File: config.mk
export PLATFORM = ihp-sg13g2
export DESIGN_NAME = injection_controller
export DESIGN_NICKNAME = d
export VERILOG_FILES = /design/src/rtl/injection_controller.sv
export SDC_FILE = /design/constraint.sdc
export NUM_CORES = 1
export LEC_CHECK = 0
export BUFFER_PORTS_ARGS = -buffer_cell sg13g2_buf_2
export CORE_MARGIN = 30
export CORE_UTILIZATION = 33
export CTS_CLUSTER_SIZE = 6
export DETAILED_ROUTE_END_ITERATION = 8
export HOLD_SLACK_MARGIN = 0.12
export PLACE_DENSITY = 0.64
export SETUP_SLACK_MARGIN = 0.05
export SYNTH_ARGS = -nofsm -noshare
export SYNTH_HDL_FRONTEND = slang
export SYNTH_SLANG_ARGS = --single-unit
export TNS_END_PERCENT = 30
File: constraint.sdc
create_clock -name clk -period 1.33 [get_ports clk]
set_input_delay 0.0665 -clock clk [delete_from_list [all_inputs] [get_ports clk]]
set_output_delay 0.0665 -clock clk [all_outputs]
set_load 0.005 [all_outputs]
File: src/rtl/injection_controller.sv
// Traffic injection controller: Bernoulli packet injection toward a random destination
// node, with a valid/ready offer stage and an optional packet budget.
module injection_controller #(
  parameter int BITS       = 32,
  parameter int ADDR_BITS  = 4,
  parameter int COUNT_BITS = 16,
  parameter int SELF_ADDR  = 0,
  parameter int MAX_PKTS   = 0
) (
  input  logic                  clk,
  input  logic                  reset,
  input  logic                  send,
  // "rand" is a reserved SystemVerilog keyword, hence rand_word
  input  logic [BITS-1:0]       rand_word,
  input  logic [7:0]            rate,
  output logic                  out_valid,
  input  logic                  out_ready,
  output logic [ADDR_BITS-1:0]  out_dest,
  output logic [COUNT_BITS-1:0] out_seq,
  output logic [COUNT_BITS-1:0] sent_count,
  output logic                  busy,
  output logic                  done
);

  typedef enum logic [1:0] {IDLE, RUN, OFFER, DONE} state_t;

  localparam logic [ADDR_BITS-1:0]  SELF      = ADDR_BITS'(SELF_ADDR);
  localparam logic [ADDR_BITS-1:0]  SELF_NEXT = ADDR_BITS'(SELF_ADDR + 1);
  localparam logic [COUNT_BITS-1:0] BUDGET    = COUNT_BITS'(MAX_PKTS);
  localparam bit                    LIMITED   = (MAX_PKTS != 0);

  state_t                state, state_next;
  logic [ADDR_BITS-1:0]  rand_dest, pick_dest;
  logic [COUNT_BITS-1:0] count_inc;
  logic                  capture, accept, budget_hit, budget_hit_inc;
  logic                  unused_rand;

  assign unused_rand    = ^rand_word[BITS-1:ADDR_BITS+8];
  assign rand_dest      = rand_word[ADDR_BITS+7:8];
  // A node never sends to itself; bump to the next address instead
  assign pick_dest      = (rand_dest == SELF) ? SELF_NEXT : rand_dest;
  assign count_inc      = sent_count + COUNT_BITS'(1);
  assign budget_hit     = LIMITED && (sent_count == BUDGET);
  assign budget_hit_inc = LIMITED && (count_inc == BUDGET);

  always_ff @(posedge clk) begin
    if (reset) state <= IDLE;
    else       state <= state_next;
  end

  always_comb begin
    state_next = state;
    capture    = 1'b0;
    accept     = 1'b0;
    case (state)
      IDLE: if (send) state_next = RUN;
      RUN: begin
        if (!send || budget_hit) begin
          state_next = DONE;
        end else if (rand_word[7:0] < rate) begin
          state_next = OFFER;
          capture    = 1'b1;
        end
      end
      // An offered packet always completes, even if send falls meanwhile
      OFFER: begin
        if (out_ready) begin
          accept     = 1'b1;
          state_next = (send && !budget_hit_inc) ? RUN : DONE;
        end
      end
      DONE:    state_next = DONE;
      default: state_next = IDLE;
    endcase
  end

  always_ff @(posedge clk) begin
    if (reset) begin
      out_dest   <= '0;
      out_seq    <= '0;
      sent_count <= '0;
    end else begin
      if (capture) begin
        out_dest <= pick_dest;
        out_seq  <= sent_count;
      end
      if (accept) sent_count <= count_inc;
    end
  end

  assign out_valid = (state == OFFER);
  assign busy      = (state == RUN) || (state == OFFER);
  assign done      = (state == DONE);

endmodule

==> results of run 1 <==
[per-stage QoR]
| stage | setup WS (ns) | utilization | hold slack [ns] | std cells | cell area (µm²) |
|---|---|---|---|---|---|
| finish | 0.116 | 0.468 | 0.136 | 340 | 4660 |
| global route | 0.0184 | 0.468 | 0.125 | 340 | 4660 |
| CTS | 0.0373 | 0.466 | 0.123 | 337 | 4640 |
| detailed placement | 0.0334 | 0.435 | 0.241 | 316 | 4330 |
| global placement | 0.0491 | 0.435 | 0.236 | 316 | 4330 |
| floorplan | 0.0961 | - | 0.177 | 243 | 3670 |
[path summary, 6_finish.rpt]
kind,startpoint,end,cells past startpoint
setup / recovery,state[1],sent_count[15],7
hold / removal,out_ready,sent_count[0],4
setup reg to reg,state[1],sent_count[15],7
hold reg to reg,out_seq[0],out_seq[0],2
[area by class of cell]
type                       count  area (µm²)
timing repair buffer          94         909
tie                           38         276
clock buffer                   9         131
sequential                    38        1860
multi-input combinational    150        1430
clock inverter                 2        10.9
inverter                       9        49.0
fill                         630        5290
[state kept, by name, indices dropped and copies added, names as in the netlist]
register and cells:
out_seq 16, state 2, out_dest 4, sent_count 16
[logic make-up after synthesis]
group / after synthesis / share of synthesized area
AND/OR/NAND/NOR: 101 / 0.250
flip-flops: 38 / 0.547
AO/OA/AOI/OAI: 32 / 0.0944
XOR/XNOR: 17 / 0.0725
buffers and inverters: 17 / 0.0336
other: 1 / 0.00213
[Yosys cell counts, types with 2 or more instances]
master,number
a21oi_1,22
xnor2_1,5
dfrbpq_1,38
inv_1,9
buf_1,4
nor2_1,20
nor2b_1,5
nand4_1,2
nor3_1,5
o21ai_1,3
nand3_1,11
and2_1,4
a221oi_1,4
nand2b_1,22
a22oi_1,2
buf_2,4
xor2_1,12
nand2_1,27
[worst max-delay path: cells and delay by family, from the launching register on]
family	cells	cell delay [ns]
xor gates and xnor gates	1	0.11
and+or+nand+nor	6	0.79
DFF	1	0.19
[per-layer routing]
layer / wire length, µm / share of wire / vias to the layer above
Metal5: 0 / 0 / -
Metal4: 243 / 0.032 / 0
Metal3: 2850 / 0.37 / 26
Metal2: 4580 / 0.60 / 699
Metal1: - / - / 944
[power breakdown]
group          switching, mW  total [mW]  internal [mW]
Clock                  0.259       0.512          0.252
Combinational         0.0826       0.167         0.0840
Sequential           0.00332        1.56           1.56
[timing repair]
action	in CTS	in global routing
hold endpoints to repair	9	0
pin swaps	0	3
endpoints found under the setup margin	2	14
setup buffers	0	3
hold buffers	10	0
resized for setup	1	0
==> flow_summary_export.csv, run 1 <==
group,metric,value,unit
drt,wl_per_cell,22.6,µm
placement,port_buffers,62,
drt,wirelength,7.68,mm
worst_setup_path,cp_slowest_cell,"and4_2",
timing,slew_headroom,0.934,
placement,place_congestion,0.499,
clock_network,cts_tree,"done",
final_layout,area_growth_syn_to_layout,37.1,%
clock_network,cts_buffers,9,
worst_setup_path,crit_required,1.44,ns
power,ir_worst_vdd,4.54,mV
clock_network,clock_latency,0.23,ns
grt,grt_pass1_wl,11.3,mm
die,row_count,26,
die,die_area,0.0261,mm²
die,pin_count,83,
grt,grt.metal4_usage,0.00259,
drt,route.vias.total,1669,
final_layout,final_cell_mix,"buf_2, dfrbpq_1, tiehi, nand2_1",
timing,setup_viol,0,
drt,viasPerCell,4.91,
grt,grt_overflow,0,
yosys,synthTopCellsByArea,"dfrbpq_1, a21oi_1, nand2b_1, nand2_1, xor2_1",
power,p_total,2.24,mW
yosys,ys_types,25,
drt,dr.first_iter.drc_count,56,
power,power.density,480,mW/mm²
power,p_leak,348,nW
run,cap_violations,0,
grt,track_usage,0.0404,
worst_setup_path,cp-end-kind,"flip-flop",
timing,setup_tns,0,ns
drt,dr.pass1.iters,4,
worst_setup_path,cpPeakStageDelay,0.22,ns
yosys,syn-instance-count,206,
timing,finalCritPeriodShare,0.913,
placement,detailed_place_hpwl,6.10,mm
worst_setup_path,start_kind,"flip-flop",
yosys,synth_top_area_frac,0.547,
yosys,synth_area_leader_cell,"dfrbpq_1",
timing,tightestPinTransition,0.165,ns
outcome,status,"complete, no violations",
clock_network,clkTransAtPathRegs,0.04,ns
yosys,ys_seq_elements,38,
grt,antenna_found_initial,0,
timing,min_period,1.21,ns
worst_hold_path,hold_class,"in2reg",
grt,metal2_usage,0.109,
yosys,syn-cell-area,0.00340,mm²
timing,slew_viol_final,0,
worst_setup_path,cp_cell_sequence,"nand3b_1 > nor2_2 > and4_2 > and3_2 > nand3_1 > xor2_1 > nor2_1",
worst_setup_path,r2r_slack,0.12,ns
drt,detail-route-antenna-nets,0,
timing,fmax,824,MHz
clock_network,htree_levels,3,
yosys,yosysWarnings,1,
die,tap_cells,0,
yosys,yosysSeqAreaShare,0.547,
yosys,syn_area_per_cell,16.5,µm²
timing,rsz0062_at_grt,"yes",
yosys,synthFlopType,"dfrbpq_1",
timing,finalHoldViolCount,0,
clock_network,cts_sinks,38,
die,chipHeight,162,µm
die,start_util,0.342,
final_layout,drive_gt1_frac,0.238,
worst_setup_path,worstPathArrival,1.32,ns
worst_setup_path,crit_type,"reg2reg",
timing,drv_fanout,0,
final_layout,layout_commonest_cell,"buf_2",
grt,grt.metal3_usage,0.0566,
die,coreArea,0.00995,mm²
worst_setup_path,worstPathMaxFanout,5,
clock_network,cts_max_path_buffers,2,
clock_network,clockRootBuffer,"buf_4",
grt,grt_max_degree,9,
grt,busiest_layer,"Metal2",
final_layout,final_nets,384,
die,die_w,162,µm
grt,grt_pass1_vias,1680,
final_layout,antenna_cells,0,
timing,skew,0.00472,ns
drt,drc,0,
No activity file was read; power rests on OpenSTA's default activity.
==> inputs of run 2 (changes only) <==
Settings changed: ABC_AREA set to 1, REMOVE_ABC_BUFFERS set to 1, SETUP_SLACK_MARGIN 0.05 to 0.02.
==> flow_summary_export.csv, run 2 <==
group,metric,value,unit
outcome,status,"finished with violations",
outcome,failed_checks,"negative setup slack",
power,p_total,2.33,mW
worst_setup_path,worstPathMaxFanout,5,
worst_setup_path,ff2ff_path_depth,10,
yosys,syn-instance-count,215,
placement,port_buffers,62,
worst_setup_path,cpPeakStageDelay,0.20,ns
final_layout,antenna_cells,0,
final_layout,drive_gt1_frac,0.243,
timing,drv_fanout,0,
yosys,synth_area_leader_cell,"dfrbpq_1",
timing,slew_headroom,0.926,
drt,drc,0,
yosys,ys_top_cells_by_count,"inv_1, dfrbpq_1, a21oi_1",
drt,route.vias.total,1715,
grt,antenna_found_initial,0,
clock_network,clock_latency,0.23,ns
run,cap_violations,0,
die,tap_cells,0,
timing,finalCritPeriodShare,1.02,
clock_network,clkTransAtPathRegs,0.04,ns
worst_setup_path,cp_cell_sequence,"inv_4 > nand3_1 > nor2_2 > nand4_1 > nor3_2 > nand4_1 > nor3_2 > and2_1 > nor2_1 > nor2_2",
power,ir_worst_vdd,3.28,mV
die,die_area,0.0255,mm²
final_layout,ff_latch_area,0.00186,mm²
drt,dr.first_iter.drc_count,111,
grt,grt_pass1_wl,11.6,mm
timing,skew,0.00479,ns
timing,setup_viol,3,
yosys,syn_area_per_cell,15.2,µm²
yosys,synth_top_area_frac,0.568,
drt,dr.pass1.iters,4,
yosys,synthFlopType,"dfrbpq_1",
die,pin_count,83,
drt,detail-route-antenna-nets,0,
yosys,yosysWarnings,1,
grt,grt_max_degree,9,
final_layout,layout_commonest_cell,"buf_2",
die,row_count,26,
clock_network,cts_sinks,38,
final_layout,area_growth_syn_to_layout,38.0,%
timing,min_period,1.36,ns
die,coreArea,0.00977,mm²
power,p_leak,341,nW
yosys,ys_seq_elements,38,
grt,grt_overflow,0,
die,die_w,160,µm
drt,viasPerCell,4.90,
timing,slew_viol_final,0,
final_layout,final_nets,394,
yosys,yosysSeqAreaShare,0.568,
final_layout,reg.largest.list,"out_seq: 16 flops, sent_count: 16 flops, out_dest: 4 flops",
timing,rsz0062_at_grt,"yes",
drt,wirelength,7.71,mm
die,start_util,0.335,
worst_hold_path,hold_class,"in2reg",
clock_network,cts_buffers,9,
worst_setup_path,start_kind,"flip-flop",
final_layout,fin_util,0.463,
worst_setup_path,crit_required,1.44,ns
clock_network,clockRootBuffer,"buf_4",
worst_setup_path,cp_slowest_cell,"dfrbpq_2",
placement,place_congestion,0.522,
clock_network,htree_levels,3,
final_layout,final_cell_mix,"buf_2, inv_1, tiehi, dfrbpq_1",
final_layout,fillCellCount,634,
timing,finalHoldViolCount,0,
drt,wl_per_cell,22.0,µm
yosys,synthTopCellsByArea,"dfrbpq_1, inv_1, a21oi_1, o21ai_1, nor2_1",
worst_setup_path,crit_type,"reg2reg",
worst_hold_path,worstHoldPathCells,5,
yosys,ys_types,20,
final_layout,multiInputGateArea,0.00114,mm²
placement,detailed_place_hpwl,6.18,mm
grt,track_usage,0.0422,
timing,setup_tns,-0.0511,ns
die,chipHeight,160,µm
grt,grt_pass1_vias,1765,
yosys,yosysMostFrequentCell,"inv_1",
timing,tightestPinTransition,0.185,ns
yosys,syn-cell-area,0.00327,mm²
worst_setup_path,worstPathArrival,1.47,ns
clock_network,cts_tree,"done",
timing,fin_hold_ws,0.147,ns
timing,fmax,737,MHz
power,power.density,515,mW/mm²
worst_setup_path,cp-end-kind,"flip-flop",
timing,fin_ws,-0.0266,ns
clock_network,cts_max_path_buffers,2,
run 2: changes by cell type after synthesis, moves of 4 or more:
cell      change
o21ai_1      +19
nand2b_1     -18
a221oi_1      -4
inv_1        +31
buf_1         +4
nand3_1       -6
xor2_1       -11
buf_2         -4
nand2_1       -8
xnor2_1       -5
nor3_1       +11
run 2: path summary, 6_finish.rpt:
check	start	endpoint	slack [ns]
worst max-delay path	state[0]	sent_count[14]	-0.03
worst min-delay path	out_ready	state[0]	0.15
worst max register to register	state[0]	sent_count[14]	-0.03
worst min register to register	out_seq[1]	out_seq[1]	0.29
run 2: logic make-up after synthesis:
kind of cell / share of synthesized area
AND/OR/NAND/NOR: 0.193
AO/OA/AOI/OAI: 0.144
buffers and inverters: 0.0875
flip-flops: 0.568
XOR/XNOR: 0.00443
other: 0.00222
run 2: repair_timing:
item,4_1_cts,5_1_grt
hold buffers,7,0
endpoints found under the setup margin,4,11
endpoints found under the hold margin,7,0
pin swaps,0,1
resized for setup,2,5
setup buffers,0,1
run 2: layout make-up:
| cell class | instances | area share |
|---|---|---|
| timing repair buffer | 95 | 0.192 |
| sequential | 38 | 0.412 |
| clock buffer | 9 | 0.0289 |
| tie | 38 | 0.0610 |
| clock inverter | 2 | 0.00241 |
| inverter | 41 | 0.0510 |
| multi-input combinational | 127 | 0.252 |
run 2: power by group:
| group | switching, mW | internal [mW] |
|---|---|---|
| combinational | 0.106 | 0.0921 |
| sequential | 0.0124 | 1.60 |
| clock | 0.269 | 0.252 |
| total | 0.388 | 1.94 |
run 2: per-stage QoR:
stage | cell area, µm² | cells | worst slack [ns]
after floorplan | 3490 | 244 | -0.360
after global placement | 4230 | 331 | -0.00970
after detailed placement | 4230 | 331 | -0.0284
after CTS | 4490 | 349 | -0.0422
after global routing | 4520 | 350 | -0.148
final | 4520 | 350 | -0.0266
run 2: worst max-delay path, delay by kind of cell (launching register included):
family                 cells  cell delay (ns)
buffers and inverters      1             0.02
DFF                        1             0.20
and+or+nand+nor            9             1.02
run 2: layer usage:
| layer | part of all wire | vias to the layer above | wire length, µm | global-route usage |
|---|---|---|---|---|
| Metal5 | 0.00065 | - | 5 | 0 |
| Metal1 | - | 953 | - | - |
| Metal3 | 0.44 | 17 | 3390 | 0.0658 |
| Metal2 | 0.55 | 742 | 4220 | 0.108 |
| Metal4 | 0.013 | 3 | 98 | 0 |
